===== config.mk =====
export PLATFORM = ihp-sg13g2
export DESIGN_NAME = multi_wave_dds
export DESIGN_NICKNAME = d
export VERILOG_FILES = /design/src/rtl/dds_pkg.sv /design/src/rtl/multi_wave_dds_sine_lut.sv /design/src/rtl/multi_wave_dds.sv
export SDC_FILE = /design/constraint.sdc
export NUM_CORES = 1
export LEC_CHECK = 0
export ABC_AREA = 1
export BUFFER_PORTS_ARGS = -buffer_cell sg13g2_buf_4
export CAP_MARGIN = 10
export CORE_UTILIZATION = 60
export CTS_BUF_LIST = sg13g2_buf_8
export CTS_CLUSTER_DIAMETER = 60
export DETAILED_ROUTE_END_ITERATION = 10
export PLACE_DENSITY = 0.81
export SYNTH_ARGS = -nofsm -noshare
export SYNTH_HDL_FRONTEND = slang
export SYNTH_SLANG_ARGS = --single-unit

===== constraint.sdc =====
create_clock -name clk_i -period 5.95 [get_ports clk_i]
set_input_delay 1.785 -clock clk_i [delete_from_list [all_inputs] [get_ports clk_i]]
set_output_delay 1.785 -clock clk_i [all_outputs]
set_load 0.02 [all_outputs]

===== src/rtl/dds_pkg.sv =====
// Shared types and constants for the multi-waveform DDS oscillator.
// Contents:
//   wave_mode_t  waveform selector (triangle, sawtooth, square, sine)
//   GAIN_ONE     unity gain for the default 16-bit Q1.15 gain input
//   DDS_LATENCY  clocks from tick cycle to out_valid
//   DUTY_RESET   square duty threshold after reset (50 %)
package dds_pkg;

  typedef enum logic [1:0] {
    WAVE_TRI = 2'd0,
    WAVE_SAW = 2'd1,
    WAVE_SQR = 2'd2,
    WAVE_SIN = 2'd3
  } wave_mode_t;

  localparam logic [15:0] GAIN_ONE    = 16'h8000;
  localparam int unsigned DDS_LATENCY = 3;
  localparam logic [7:0]  DUTY_RESET  = 8'h80;

endpackage


===== src/rtl/multi_wave_dds_sine_lut.sv =====
// Quarter-wave sine ROM with a registered read.
// Entry i = round((2^(OUT_W-1)-1) * sin(2*pi*(i+0.5)/2^ADDR_W)); the half-LSB
// phase shift makes the quarter symmetric so the other three quarters are
// produced by index inversion and negation in the caller.
// Ports:
//   clk_i   clock
//   addr_i  quarter-table index, ADDR_W-2 bits
//   data_o  unsigned magnitude, OUT_W-1 bits, valid one clock after addr_i
module sine_quarter_lut #(
  parameter int OUT_W  = 16,
  parameter int ADDR_W = 10
) (
  input  logic              clk_i,
  input  logic [ADDR_W-3:0] addr_i,
  output logic [OUT_W-2:0]  data_o
);

  localparam int  DEPTH = 2 ** (ADDR_W - 2);
  localparam real PI    = 3.14159265358979323846;
  localparam real AMP   = real'((2 ** (OUT_W - 1)) - 1);

  logic [OUT_W-2:0] rom [DEPTH];

  for (genvar i = 0; i < DEPTH; i++) begin : g_rom
    localparam real ANG = 2.0 * PI * (real'(i) + 0.5) / real'(2 ** ADDR_W);
    assign rom[i] = (OUT_W-1)'($rtoi(AMP * $sin(ANG) + 0.5));
  end

  always_ff @(posedge clk_i) begin
    data_o <= rom[addr_i];
  end

endmodule


===== src/rtl/multi_wave_dds.sv =====
// Multi-waveform DDS oscillator: triangle, sawtooth, square (programmable
// duty) or sine, with phase offset, Q1.(GAIN_W-1) gain and saturation.
// Three-stage pipeline: phase accumulate, waveform lookup, gain/saturate.
// Mode and duty are held in active registers that only reload on a phase
// wrap or on sync, so a waveform never switches mid-period.
// Ports:
//   clk_i, rst_i       clock, synchronous active-high reset
//   sample_en_i        advance phase and emit one sample
//   sync_i             zero the phase, load mode/duty, emit one sample
//   phase_step_i       tuning word
//   phase_offset_i     added to the phase before lookup only
//   mode_i, duty_i     pending waveform select and square threshold
//   gain_i             output gain, unsigned Q1.(GAIN_W-1)
//   sample_out_o       signed sample, held between valid pulses
//   out_valid_o        one pulse per sample
//   wrap_out_o         sample came from a wrapping accumulation
module multi_wave_dds
  import dds_pkg::*;
#(
  parameter int PHASE_W = 32,
  parameter int OUT_W   = 16,
  parameter int ADDR_W  = 10,
  parameter int GAIN_W  = 16
) (
  input  logic               clk_i,
  input  logic               rst_i,
  input  logic               sample_en_i,
  input  logic               sync_i,
  input  logic [PHASE_W-1:0] phase_step_i,
  input  logic [PHASE_W-1:0] phase_offset_i,
  input  logic [1:0]         mode_i,
  input  logic [7:0]         duty_i,
  input  logic [GAIN_W-1:0]  gain_i,
  output logic [OUT_W-1:0]   sample_out_o,
  output logic               out_valid_o,
  output logic               wrap_out_o
);

  localparam int P  = PHASE_W - 1;
  localparam int QW = ADDR_W - 2;
  localparam int PW = OUT_W + GAIN_W + 1;

  localparam logic signed [OUT_W-1:0] SQR_HI = OUT_W'((2 ** (OUT_W - 1)) - 1);
  localparam logic signed [OUT_W-1:0] SQR_LO = -SQR_HI;
  localparam logic signed [PW-1:0]    SAT_HI = PW'((2 ** (OUT_W - 1)) - 1);
  localparam logic signed [PW-1:0]    SAT_LO = -SAT_HI - PW'(1);
  localparam logic signed [PW-1:0]    RND    = PW'(2 ** (GAIN_W - 2));

  // stage 1: accumulator and active mode/duty
  logic [PHASE_W-1:0] acc_q, acc_d;
  logic               v1_q, v1_d, wrap1_q, wrap1_d;
  wave_mode_t         mode_q, mode_d;
  logic [7:0]         duty_q, duty_d;

  always_comb begin
    acc_d   = acc_q;
    v1_d    = 1'b0;
    wrap1_d = wrap1_q;
    mode_d  = mode_q;
    duty_d  = duty_q;
    if (sync_i) begin
      acc_d   = '0;
      v1_d    = 1'b1;
      wrap1_d = 1'b0;
      mode_d  = wave_mode_t'(mode_i);
      duty_d  = duty_i;
    end else if (sample_en_i) begin
      {wrap1_d, acc_d} = {1'b0, acc_q} + {1'b0, phase_step_i};
      v1_d = 1'b1;
      if (wrap1_d) begin
        mode_d = wave_mode_t'(mode_i);
        duty_d = duty_i;
      end
    end
  end

  // stage 2: waveform lookup from the post-update accumulator
  logic [PHASE_W-1:0] ph;
  logic [OUT_W-1:0]   u, f, raw_tri, raw_saw, raw_sqr, raw2_d, raw2_q;
  logic [QW-1:0]      lut_addr;
  logic [OUT_W-2:0]   lut_data;
  logic               v2_q, wrap2_q, sin2_q, neg2_q;

  always_comb begin
    ph      = acc_q + phase_offset_i;
    u       = ph[P-1 -: OUT_W];
    f       = ph[P] ? ~u : u;
    raw_tri = {~f[OUT_W-1], f[OUT_W-2:0]};
    raw_saw = {~ph[P], ph[P-1 -: OUT_W-1]};
    raw_sqr = (ph[P -: 8] < duty_q) ? SQR_HI : SQR_LO;
    // second and fourth quarters read the table backwards
    lut_addr = ph[P-1] ? ~ph[P-2 -: QW] : ph[P-2 -: QW];
    unique case (mode_q)
      WAVE_TRI: raw2_d = raw_tri;
      WAVE_SAW: raw2_d = raw_saw;
      WAVE_SQR: raw2_d = raw_sqr;
      default:  raw2_d = '0;
    endcase
  end

  sine_quarter_lut #(
    .OUT_W  (OUT_W),
    .ADDR_W (ADDR_W)
  ) u_lut (
    .clk_i  (clk_i),
    .addr_i (lut_addr),
    .data_o (lut_data)
  );

  // stage 3: gain, round half up, saturate
  logic signed [OUT_W-1:0]  raw3;
  logic signed [GAIN_W:0]   gain_s;
  logic signed [PW-1:0]     prod, scaled;
  logic [OUT_W-1:0]         y;

  always_comb begin
    if (sin2_q) begin
      raw3 = neg2_q ? -$signed({1'b0, lut_data}) : $signed({1'b0, lut_data});
    end else begin
      raw3 = $signed(raw2_q);
    end
    gain_s = $signed({1'b0, gain_i});
    prod   = PW'(raw3) * PW'(gain_s);
    scaled = (prod + RND) >>> (GAIN_W - 1);
    if (scaled > SAT_HI) begin
      y = SAT_HI[OUT_W-1:0];
    end else if (scaled < SAT_LO) begin
      y = SAT_LO[OUT_W-1:0];
    end else begin
      y = scaled[OUT_W-1:0];
    end
  end

  always_ff @(posedge clk_i) begin
    if (rst_i) begin
      acc_q        <= '0;
      v1_q         <= 1'b0;
      wrap1_q      <= 1'b0;
      mode_q       <= WAVE_TRI;
      duty_q       <= DUTY_RESET;
      v2_q         <= 1'b0;
      wrap2_q      <= 1'b0;
      sample_out_o <= '0;
      out_valid_o  <= 1'b0;
      wrap_out_o   <= 1'b0;
    end else begin
      acc_q        <= acc_d;
      v1_q         <= v1_d;
      wrap1_q      <= wrap1_d;
      mode_q       <= mode_d;
      duty_q       <= duty_d;
      v2_q         <= v1_q;
      wrap2_q      <= wrap1_q;
      out_valid_o  <= v2_q;
      wrap_out_o   <= v2_q & wrap2_q;
      if (v2_q) begin
        sample_out_o <= y;
      end
    end
  end

  always_ff @(posedge clk_i) begin
    raw2_q <= raw2_d;
    sin2_q <= (mode_q == WAVE_SIN);
    neg2_q <= ph[P];
  end

endmodule


Yosys cells after proc, flatten, opt, wreduce, memory -nomap -nowiden
Memory sizes are Yosys's and may differ from the RTL's. A register that Yosys moved wholly into a read port is not among the register bits. Index checks and enable logic that the tools add are counted.

Add/subtract/negate cells: 4. $mul: 1. Magnitude comparators: 3. Equal/unequal tests: 3. Multiplexer cells: 16. Bitwise logic cells: 6. Reductions and logical operators: 5.

Operators by type and width (number): $mux W16 (6); $pmux W16 S3 (1); $add A32 B32 Y33 (1); $add A33 B16 Y33 const B (1); $mul A16 B17 Y33 (1); $add A32 B32 Y32 (1); $mux W8 (4); $gt A18 B16 Y1 const B (1); $lt A18 B16 Y1 const B (1); $neg A15 Y16 (1); $not A16 Y16 (1); $not A8 Y9 (1); $lt A8 B8 Y1 (1); $not A8 Y8 (1); $mux W2 (3); $eq A2 B2 Y1 const B (2); $reduce_bool A2 Y1 (2); $eq A2 B1 Y1 const B (1); $logic_not A2 Y1 (1); $mux W1 (2); $not A1 Y1 (2); $reduce_and A2 Y1 (1); $reduce_or A2 Y1 (1); $and A1 B1 Y1 (1).

Flip-flop bits (word level): 82. Memory bits (read-only): 3840. Input bits: 94. Output and inout bits: 18. Logic and storage cells: 52. Memories kept: 1.

Memories: (name not given) (words 256, width 15, read ports 1, clocked after Yosys merged registers in 1, write ports 0, line multi_wave_dds_sine_lut.sv:30) `data_o <= rom[addr_i];`.

Depth between registers and ports, before layout
Gate-level depths: netlist of run 1.

Depth after elaboration: 8. Mapped depth: 62. Depth with buffers taken out: 58.

By module
A second synthesis of run 1 with hierarchy kept.

Cell total of the unflattened synthesis: 3592. Area total of the unflattened synthesis: 36283.0 um^2.

Modules (own cells, without submodules): multi_wave_dds (times used 1, cells an instance 2875, area an instance 29395.9 um^2, sequential area each 4017.1 um^2); sine_quarter_lut (times used 1, cells an instance 717, area an instance 6887.1 um^2, sequential area each 734.8 um^2).

Worst setup path after synthesis of run 1
OpenSTA, ideal clock, no wires.

Path kind: input port to flip-flop. Start: input port phase_offset_i[1]. End: register u_lut.data_o[0]. Setup time: 118 ps. Arrival time: 5263 ps. Path slack: 569 ps. Stages on the path: 47. Path buffers: 6. Cell sequence: inv_1 o21ai_1 a21oi_1 nor2_1 o21ai_1 nand3_1 a22oi_1 o21ai_1 a21o_1 nand4_1 o21ai_1 o21ai_1 nand3_1 nand2_1 nor2_1 nand3b_1 nand3_1 nand3_1 [11 not listed] nand2_1 nand3_1 buf_1 nand2_1 buf_2 xnor2_1 buf_1 buf_1 buf_1 buf_2 a21oi_1 nand2_1 nand2_1 nand2_1 nand2_1 nor2_1 nand3_1 nand2_1.

Cells in the longest elaborated chain, start to end: 4.

Ends and longest elaborated chain: start, declared (line multi_wave_dds.sv:30) `input logic [PHASE_W-1:0] phase_offset_i,`; $add A32 B32 Y32 * (line multi_wave_dds.sv:85) `ph = acc_q + phase_offset_i;`; $not A8 Y8 (line multi_wave_dds.sv:92) `lut_addr = ph[P-1] ? ~ph[P-2 -: QW] : ph[P-2 -: QW];`; $mux W8 * (line multi_wave_dds.sv:92); $not A8 Y9 (not written as such) * (line multi_wave_dds_sine_lut.sv:30); end, declared (line multi_wave_dds_sine_lut.sv:15) `output logic [OUT_W-2:0] data_o`.

Every way passes the cells marked *; elsewhere a longest branch is shown, timed or not. A chain may end at the register's enable or synchronous reset.

Final worst setup path of run 1
Start: input port phase_offset_i[1]. End: register u_lut.data_o[8].

The elaborated chain is that of the path after synthesis.

==> impl_metrics.csv, run 1 <==
group,metric,value,unit
status,status,"complete, but fails checks",
status,violations,"fanout limit",
timing,max-slew-margin-rel,0.8009,
die,rows,64,
finish,antenna-diode-count,0,
logic_synthesis,post_synth_num_cell_types,37,
grt,grt_start_max_net_pins,17,
worst_setup_path,critical_path.n_buffers_inverters,6,
logic_synthesis,syn-cell-area,0.03592,sq mm
routing,vias_per_cell,5.854,
routing,drt_iter0_drc,1715,
clock_network,clk_latency,0.25,ns
worst_setup_path,worstPathRequired,6.06,ns
routing,detailroute.via_count,22980,
finish,layout.filler_cells,3456,
finish,area_growth_syn_to_layout,9.234,%
clock_network,cts_inserted_buffers,17,
grt,globalRouteTotalUtil,0.1347,
worst_setup_path,worst_setup_path_start_kind,"input pin",
die,initial_utilization,0.6077,
grt,grt_remaining_overflow,0,
min_path,whs_endpoint,"wrap_out_o$_SDFF_PP0_",
worst_setup_path,critical_path_class,"input pin to flop",
clock_network,htree_num_levels,4,
routing,wl_per_cell,20.83,microns
clock_network,max_root_sink_buffers,2,
timing,finalCritPeriodShare,0.9376,
timing,final_period_minus_worst_setup_slack,5.578,ns
worst_setup_path,worst_r2r_endpoint,"sample_out_o[6]$_SDFFE_PP0P_",
logic_synthesis,synth_top_flop_cell,"dfrbpq_1",
worst_setup_path,r2r_slack,0.71,ns
logic_synthesis,syn-mean-instance-area,9.947,sq um
timing,timing_hold_violations_final,0,
job,drv.max_cap_violation_count,0,
place,placement.io_buffers,111,
worst_setup_path,critical_path_s_largest_stage_delay,0.16,ns
worst_setup_path,arrival,5.69,ns
routing,first_pass_iters,5,
worst_setup_path,crit-reg2reg-launch,"u_lut.data_o[0]$_DFF_P_",
logic_synthesis,ys.warnings.count,1,
place,placed_cell_area,0.03822,sq mm
finish,drive_gt1_frac,0.08280,
worst_setup_path,setup.worst_path.end_class,"flop",
worst_setup_path,worstPathMaxFanout,7,
routing,postRouteWirelength,81780,microns
timing,maxClockFrequency,179.3,MHz
die,die-area,0.07822,sq mm
logic_synthesis,post_synth_inst_count,3611,
grt,global_route_wire_length_before_repair,128500,microns
grt,grt_pass1_vias,21690,
clock_network,cts_tree,"built",
clock_network,tritoncts_sinks,97,
finish,layout.nets,4006,
worst_setup_path,cpMostUsedCell,"nand2_1",
finish,final_cell_area,0.03924,sq mm
place,place_congestion,0.6588,
worst_setup_path,crit_family,"simple AND/OR/NAND/NOR gates",
die,top_level_ports,112,
clock_network,cts.root.buffer_cell,"buf_8",
place,post-place-ws,-0.07829,ns
die,die_height,279.7,microns
timing,max_fanout_violation_count,1,
finish,mostFrequentLayoutCell,"nand2_1",
grt,grt_antenna_before_repair,0,
die,die_w,279.7,microns
die,num_tap_cells,0,
logic_synthesis,post_synthesis_sequential_area_ratio,0.1323,
timing,final-max-slew-violation-count,0,
timing,setup_viol,0,
finish,commonest_non_fill_non_tap_cells_in_the_layout,"nand2_1 (848), nor2_1 (442), nand3_1 (346)",
routing,residual_drc,0,
timing,finClkSkew,0.01904,ns
die,core_area,0.05911,sq mm
timing,timing_worst_slew_pin_value,0.4992,ns
min_path,min_delay_path_depth,1,
min_path,min-delay-start,"wrap2_q$_SDFF_PP0_",
clock_network,clock_transition_time_at_the_flip_flop_clock_pins_of_the_worst_setup_and_hold_paths,0.03,ns
min_path,min_path_type,"flop to flop",
timing,setup_ws,0.3715,ns
logic_synthesis,ys_seq_elements,97,
place,hpwl,69600,microns
routing,route.antenna.remaining_nets,0,
worst_setup_path,crit_slowest_cell,"nand3_1",
worst_setup_path,worst_r2r_path_depth,45,
clock_network,hold_buffers,0,
cell families (layout without fill, tap and decap cells):
kind of cell | Yosys count | count (layout) | share of synthesized area
other | 1 | 97 | 0.0002021
AOI/OAI and AO/OA | 534 | 534 | 0.1437
muxes | 1 | 1 | 0.0005557
DFF | 97 | 97 | 0.1323
buffers and inverters | 530 | 748 | 0.1026
xor gates and xnor gates | 418 | 418 | 0.1689
and+or+nand+nor | 2030 | 2030 | 0.4518
flip-flops by register name (all words and copies together) (netlist names), 2 cells and up:
register	count
u_lut.data_o	15
mode_q	2
acc_q	32
duty_q	8
raw2_q	16
sample_out_o	16
worst register-to-register path: cells and delay by family (launching register included):
kind | cells | stage delay (ns)
compound gates | 2 | 0.24
xor+xnor | 8 | 1.21
buf+inv | 4 | 0.44
flops | 1 | 0.22
simple gates | 31 | 3.02
how the worst max path moves through the flow:
stage,end,depth (start not counted),startpoint,slack (ns)
finish,u_lut.data_o[8]$_DFF_P_,49,phase_offset_i[1],0.37
global route,sample_out_o[12]$_SDFFE_PP0P_,53,gain_i[4],-0.02
CTS,duty_q[5]$_SDFFE_PP0P_,42,phase_step_i[1],0.19
detailed placement,duty_q[5]$_SDFFE_PP0P_,42,phase_step_i[1],-0.08
global placement,u_lut.data_o[4]$_DFF_P_,46,phase_offset_i[1],-0.01
floorplan,u_lut.data_o[0]$_DFF_P_,47,phase_offset_i[1],0.57
through the flow:
stage / setup TNS [ns] / cells / hold WS (ns) / utilization
floorplan: 0 / 3707 / 0.2464 / -
global placement: -0.01495 / 3861 / 0.2497 / 0.6467
detailed placement: -0.3934 / 3861 / 0.2510 / 0.6467
CTS: 0 / 3893 / 0.2611 / 0.6549
global route: -0.1179 / 3925 / 0.2669 / 0.6638
finish: 0 / 3925 / 0.2614 / 0.6638
metal layers:
| metal | part of all wire | global-route usage | wire, microns | vias to the layer above |
|---|---|---|---|---|
| Metal1 | - | - | - | 11970 |
| Metal2 | 0.46 | 0.3118 | 37410 | 9767 |
| Metal3 | 0.44 | 0.2225 | 35890 | 1115 |
| Metal4 | 0.091 | 0.01060 | 7413 | 123 |
| Metal5 | 0.013 | 0.002578 | 1062 | - |
final cells by class:
cell class                      count  area (sq um)  share of cell area
Sequential cell                    97          4752              0.1211
Tie cell                           97         704.0             0.01794
Inverter                          341          1911             0.04869
Clock inverter                     15         81.65            0.002081
Multi-Input combinational cell   2983         27700              0.7060
Clock buffer                       17         401.0             0.01022
Timing Repair Buffer              375          3685             0.09392
Yosys cell counts, types with 4 or more instances:
master / number / area [sq um]
a21o_1: 41 / 520.7
buf_8: 16 / 377.4
nand4_1: 12 / 130.6
nand3b_1: 18 / 228.6
and2_1: 39 / 353.8
nand2b_2: 5 / 72.58
nand3_1: 346 / 3139
buf_1: 147 / 1067
buf_2: 12 / 108.9
a22oi_1: 36 / 390.5
nand2_2: 46 / 500.8
inv_2: 10 / 72.58
inv_1: 328 / 1785
dfrbpq_1: 97 / 4752
nor2_1: 455 / 3302
nand2b_1: 99 / 898.1
buf_4: 12 / 174.2
nand2_1: 877 / 6365
xor2_1: 195 / 2830
a21oi_1: 279 / 2531
a21oi_2: 17 / 246.8
o21ai_1: 159 / 1442
nor2b_1: 97 / 880.0
nor2_2: 4 / 43.55
xnor2_1: 223 / 3237
nor3_1: 17 / 154.2
or2_1: 11 / 99.79
repair_timing:
action,CTS,global route
setup buffers,0,33
gates resized for setup,0,82
endpoints found under the setup margin,0,41
Power of run 1 is not shown: default switching activity piles up to over one toggle a cycle in this logic, so the estimate is an artifact.
==> run 2, diff against run 1 <==
Settings changed: CELL_PAD_IN_SITES_DETAIL_PLACEMENT set to 1, CELL_PAD_IN_SITES_GLOBAL_PLACEMENT set to 2, CORE_UTILIZATION 60 to 38, PLACE_DENSITY 0.81 to 0.88.
==> run 2 against run 1 <==
Final cell count grew 1.5%; the flow still finishes with violations (fanout limit); flip-flop and latch count is the same; non-clock buffer count grew 60; first-iteration DRC count shrank 28%; maximum frequency shrank 0.43%; clock skew rose by 0.014 ns; highest routed layer unchanged.
==> impl_metrics.csv, run 2 (synthesized netlist as in run 1, its figures left out) <==
group,metric,value,unit
worst_setup_path,worst_setup_path_start_kind,"input pin",
timing,grt_setup_unrepaired,"yes",
routing,postRouteWirelength,100500,microns
die,top_level_ports,112,
die,die_w,342.5,microns
worst_setup_path,worstPathMaxFanout,8,
clock_network,cts_inserted_buffers,17,
routing,vias_per_cell,5.760,
place,place_congestion,0.6017,
job,drv.max_cap_violation_count,0,
worst_setup_path,critical_path_class,"input pin to flop",
timing,timing_worst_slew_pin_value,0.5332,ns
grt,grt_start_max_net_pins,17,
routing,residual_drc,0,
finish,area_growth_syn_to_layout,11.31,%
worst_setup_path,worst_r2r_endpoint,"sample_out_o[2]$_SDFFE_PP0P_",
routing,drt_iter0_drc,1239,
worst_setup_path,arrival,5.75,ns
worst_setup_path,r2r_slack,0.57,ns
min_path,min_delay_path_depth,1,
grt,grt_pass1_vias,23540,
grt,grt_antenna_before_repair,0,
die,die_height,342.5,microns
place,placement.io_buffers,111,
status,status,"complete, but fails checks",
routing,first_pass_iters,5,
finish,drive_gt1_frac,0.09410,
min_path,min_path_type,"flop to flop",
timing,finalCritPeriodShare,0.9416,
die,initial_utilization,0.3873,
place,hpwl,87080,microns
clock_network,max_root_sink_buffers,2,
worst_setup_path,setup.worst_path.end_class,"flop",
timing,final-max-slew-violation-count,0,
min_path,whs_endpoint,"v2_q$_SDFF_PP0_",
routing,wl_per_cell,25.23,microns
worst_setup_path,crit_slowest_cell,"nand3_1",
finish,antenna-diode-count,0,
grt,global_route_wire_length_before_repair,153200,microns
timing,maxClockFrequency,178.5,MHz
die,rows,80,
finish,largest_register_ffs,32,
timing,setup_viol,0,
routing,route.antenna.remaining_nets,0,
routing,detailroute.via_count,22950,
die,core_area,0.09275,sq mm
finish,largestRegisters,"acc_q: 32 flops, raw2_q: 16 flops, sample_out_o: 16 flops",
die,num_tap_cells,0,
finish,commonest_non_fill_non_tap_cells_in_the_layout,"nand2_1 (845), nor2_1 (430), nand3_1 (346)",
grt,grt_remaining_overflow,0,
timing,final_period_minus_worst_setup_slack,5.603,ns
worst_setup_path,cpMostUsedCell,"nand3_1",
timing,timing_hold_violations_final,0,
timing,max-slew-margin-rel,0.7873,
finish,mostFrequentLayoutCell,"nand2_1",
worst_setup_path,crit-reg2reg-launch,"u_lut.data_o[1]$_DFF_P_",
worst_setup_path,worstPathRequired,6.09,ns
clock_network,htree_num_levels,4,
worst_setup_path,worst_r2r_path_depth,44,
die,die-area,0.1173,sq mm
clock_network,clk_latency,0.27,ns
finish,top_register,"acc_q",
finish,utilization,0.4311,
status,violations,"fanout limit",
clock_network,tritoncts_sinks,97,
min_path,min-delay-start,"v1_q$_SDFF_PP0_",
grt,globalRouteTotalUtil,0.1097,
timing,max_fanout_violation_count,1,
clock_network,cts_tree,"built",
clock_network,hold_buffers,0,
clock_network,clock_transition_time_at_the_flip_flop_clock_pins_of_the_worst_setup_and_hold_paths,0.04,ns
clock_network,cts.root.buffer_cell,"buf_8",
worst_setup_path,critical_path_s_largest_stage_delay,0.17,ns
timing,finClkSkew,0.03320,ns
finish,layout.nets,4066,
run 2: cell types whose count changed in the layout (fill, tap and decap cells not counted), moves of 2 or more:
cell | previous run | this run
nor2_2 | 17 | 29
inv_2 | 14 | 20
buf_2 | 37 | 47
nand2_2 | 75 | 78
a21oi_1 | 267 | 269
nor2_1 | 442 | 430
inv_1 | 338 | 333
buf_1 | 217 | 244
nand2_1 | 848 | 845
buf_4 | 119 | 133
buf_8 | 19 | 28
a21oi_2 | 29 | 27
run 2: repair_timing:
action / CTS / global route
setup buffers: 0 / 34
endpoints found under the setup margin: 0 / 40
endpoints found under the hold margin: 0 / 0
gates resized for setup: 0 / 110
run 2: metal layers:
metal   GRT usage  vias up  routed length (microns)
Metal1          -    12080                        -
Metal2     0.2567    10250                    50120
Metal3     0.1835      591                    44930
Metal4   0.004569       30                     5087
Metal5  0.0006429        -                      402
run 2: layout make-up:
type | instances | area [sq um]
fillers | 7703 | 52770
clock inverters | 15 | 81.65
inverters | 341 | 1916
tie cells | 97 | 704.0
clock buffers | 17 | 401.0
flip-flops and latches | 97 | 4752
repair buffers | 435 | 4387
multi-input cells | 2983 | 27740
run 2: metrics by stage:
step                      cells  worst slack, ns  cell area [sq um]  TNS [ns]  hold slack [ns]
after floorplan            3707           0.5686              36620         0           0.2464
after global placement     3919         -0.07339              38870   -0.3505           0.2498
after detailed placement   3919          -0.1139              38870    -1.174           0.2503
after CTS                  3951           0.1892              39350         0           0.2671
after global routing       3985         -0.06856              39980    -1.246           0.2747
final                      3985           0.3473              39980         0           0.2610
run 2: critical path: cells and delay by family:
kind | cells | cell delay [ns]
AO/OA/AOI/OAI | 9 | 0.80
XOR/XNOR | 1 | 0.12
AND/OR/NAND/NOR | 30 | 2.46
buffers and inverters | 7 | 0.56
run 2: how the worst max path moves through the flow:
stage | start | cells past startpoint | slack, ns | end
detailed placement | phase_step_i[1] | 42 | -0.11 | mode_q[1]$_SDFFE_PP0P_
CTS | phase_step_i[1] | 42 | 0.19 | duty_q[0]$_SDFFE_PP0P_
global route | u_lut.data_o[1]$_DFF_P_ | 44 | -0.07 | sample_out_o[3]$_SDFFE_PP0P_
global placement | phase_step_i[1] | 42 | -0.07 | duty_q[2]$_SDFFE_PP0P_
finish | phase_offset_i[1] | 47 | 0.35 | u_lut.data_o[1]$_DFF_P_
floorplan | phase_offset_i[1] | 47 | 0.57 | u_lut.data_o[0]$_DFF_P_
Power of run 2 is left out for the same reason.
==> run 3, diff against run 2 <==
Settings changed: CORE_UTILIZATION 38 to 37, CTS_BUF_LIST sg13g2_buf_8 to unset, PLACE_DENSITY 0.88 to 0.86.
==> run 3 against run 2 <==
The flow still finishes with violations (fanout limit); register-to-register slack worse by 0.03 ns; clock-buffer cell count is the same; routed wire length decreased by 1.3%; critical path depth fell by 2; sequential share of layout area is 0.15 points lower; die area is 2.4% higher; largest cell class unchanged.
==> impl_metrics.csv, run 3 (synthesized netlist as in run 1, its figures left out) <==
group,metric,value,unit
worst_setup_path,critical_path_s_largest_stage_delay,0.20,ns
clock_network,clock_transition_time_at_the_flip_flop_clock_pins_of_the_worst_setup_and_hold_paths,0.03,ns
timing,max-slew-margin-rel,0.7468,
timing,max_fanout_violation_count,1,
die,num_tap_cells,0,
routing,detailroute.via_count,22690,
timing,finClkSkew,0.03785,ns
timing,timing_worst_slew_pin_value,0.6349,ns
timing,final-max-slew-violation-count,0,
die,die_height,346.6,microns
worst_setup_path,start_point_of_the_critical_path,"gain_i[6]",
grt,global_route_wire_length_before_repair,151500,microns
place,place_congestion,0.5721,
routing,postRouteWirelength,99190,microns
status,violations,"fanout limit",
worst_setup_path,worstPathMaxFanout,8,
worst_setup_path,critical_path_class,"input pin to flop",
routing,first_pass_iters,5,
clock_network,cts.root.buffer_cell,"buf_16",
place,placed_cell_area,0.03892,sq mm
clock_network,hold_buffers,0,
clock_network,max_root_sink_buffers,2,
grt,grt_remaining_overflow,0,
die,core_area,0.09641,sq mm
clock_network,cts_tree,"built",
clock_network,clk_latency,0.25,ns
finish,antenna-diode-count,0,
timing,fin_worst_hold_slack,0.2546,ns
timing,setup_viol,0,
worst_setup_path,arrival,5.76,ns
finish,commonest_non_fill_non_tap_cells_in_the_layout,"nand2_1 (835), nor2_1 (442), nand3_1 (346)",
worst_setup_path,worstPathRequired,6.08,ns
clock_network,cts_inserted_buffers,17,
worst_setup_path,crit_slowest_cell,"xor2_1",
clock_network,htree_num_levels,4,
timing,final_period_minus_worst_setup_slack,5.630,ns
timing,maxClockFrequency,177.6,MHz
die,die-area,0.1201,sq mm
grt,globalRouteTotalUtil,0.1054,
routing,vias_per_cell,5.660,
finish,utilization,0.4202,
worst_setup_path,r2r_slack,0.54,ns
grt,grt_antenna_before_repair,0,
worst_setup_path,worst_setup_path_start_kind,"input pin",
worst_setup_path,cpMostUsedCell,"nand2_2",
worst_setup_path,setup.worst_path.end_class,"flop",
die,rows,82,
finish,top_register,"acc_q",
grt,grt_start_max_net_pins,17,
finish,mostFrequentLayoutCell,"nand2_1",
grt,grt_pass1_vias,23350,
min_path,min_delay_path_depth,1,
place,hpwl,85870,microns
timing,setup_ws,0.3202,ns
place,placement.io_buffers,111,
timing,timing_hold_violations_final,0,
finish,drive_gt1_frac,0.09404,
worst_setup_path,crit_family,"simple AND/OR/NAND/NOR gates",
timing,finalCritPeriodShare,0.9462,
status,status,"complete, but fails checks",
min_path,min_path_type,"flop to flop",
clock_network,tritoncts_sinks,97,
routing,wl_per_cell,24.74,microns
finish,largestRegisters,"acc_q: 32 flops, raw2_q: 16 flops, sample_out_o: 16 flops",
finish,layout.nets,4090,
worst_setup_path,number_of_cells_on_the_critical_path,45,
worst_setup_path,worst_r2r_path_depth,41,
die,initial_utilization,0.3726,
routing,drt_iter0_drc,1163,
place,post-place-ws,-0.2010,ns
finish,final_cell_area,0.04051,sq mm
min_path,min-delay-start,"v1_q$_SDFF_PP0_",
worst_setup_path,crit-reg2reg-launch,"u_lut.data_o[1]$_DFF_P_",
finish,largest_register_ffs,32,
routing,route.antenna.remaining_nets,0,
die,top_level_ports,112,
die,die_w,346.6,microns
routing,residual_drc,0,
finish,area_growth_syn_to_layout,12.78,%
job,drv.max_cap_violation_count,0,
worst_setup_path,critical_path.n_buffers_inverters,6,
[run 3: changes by cell type in the layout (fill, tap and decap cells not counted), moves of 2 or more]
cell / before / now
nor2_2: 29 / 17
buf_1: 244 / 267
nand2_2: 78 / 88
nor2_1: 430 / 442
nand2_1: 845 / 835
a21oi_1: 269 / 267
buf_4: 133 / 130
buf_16: 0 / 17
a21oi_2: 27 / 29
buf_2: 47 / 52
buf_8: 28 / 10
[run 3: metal layers]
metal	GRT usage	routed length, microns	vias to the layer above
Metal4	0.002031	3720	9
Metal5	0	175	-
Metal1	-	-	12140
Metal3	0.1764	44520	467
Metal2	0.2499	50770	10070
[run 3: stage by stage]
step | std cells | setup TNS [ns]
2_1_floorplan | 3707 | 0
3_3_place_gp | 3930 | -0.8237
3_5_place_dp | 3930 | -2.964
4_1_cts | 3962 | 0
5_1_grt | 4009 | -1.019
6_report | 4009 | 0
[run 3: final timing paths]
path,to
worst max register to register,sample_out_o[3]$_SDFFE_PP0P_
worst min register to register,v2_q$_SDFF_PP0_
worst min-delay path,v2_q$_SDFF_PP0_
worst max-delay path,sample_out_o[3]$_SDFFE_PP0P_
[run 3: area by class of cell]
type,instances,area [sq um]
flip-flops and latches,97,4752
inverters,341,1920
multi-input cells,2983,27750
clock buffers,17,771.1
clock inverters,15,81.65
repair buffers,459,4532
tie cells,97,704.0
fillers,7921,55900
[run 3: what timing repair did]
item | CTS | global route
setup buffers | 0 | 47
gates resized for setup | 0 | 106
endpoints found under the setup margin | 0 | 40
Power of run 3 is left out for the same reason.
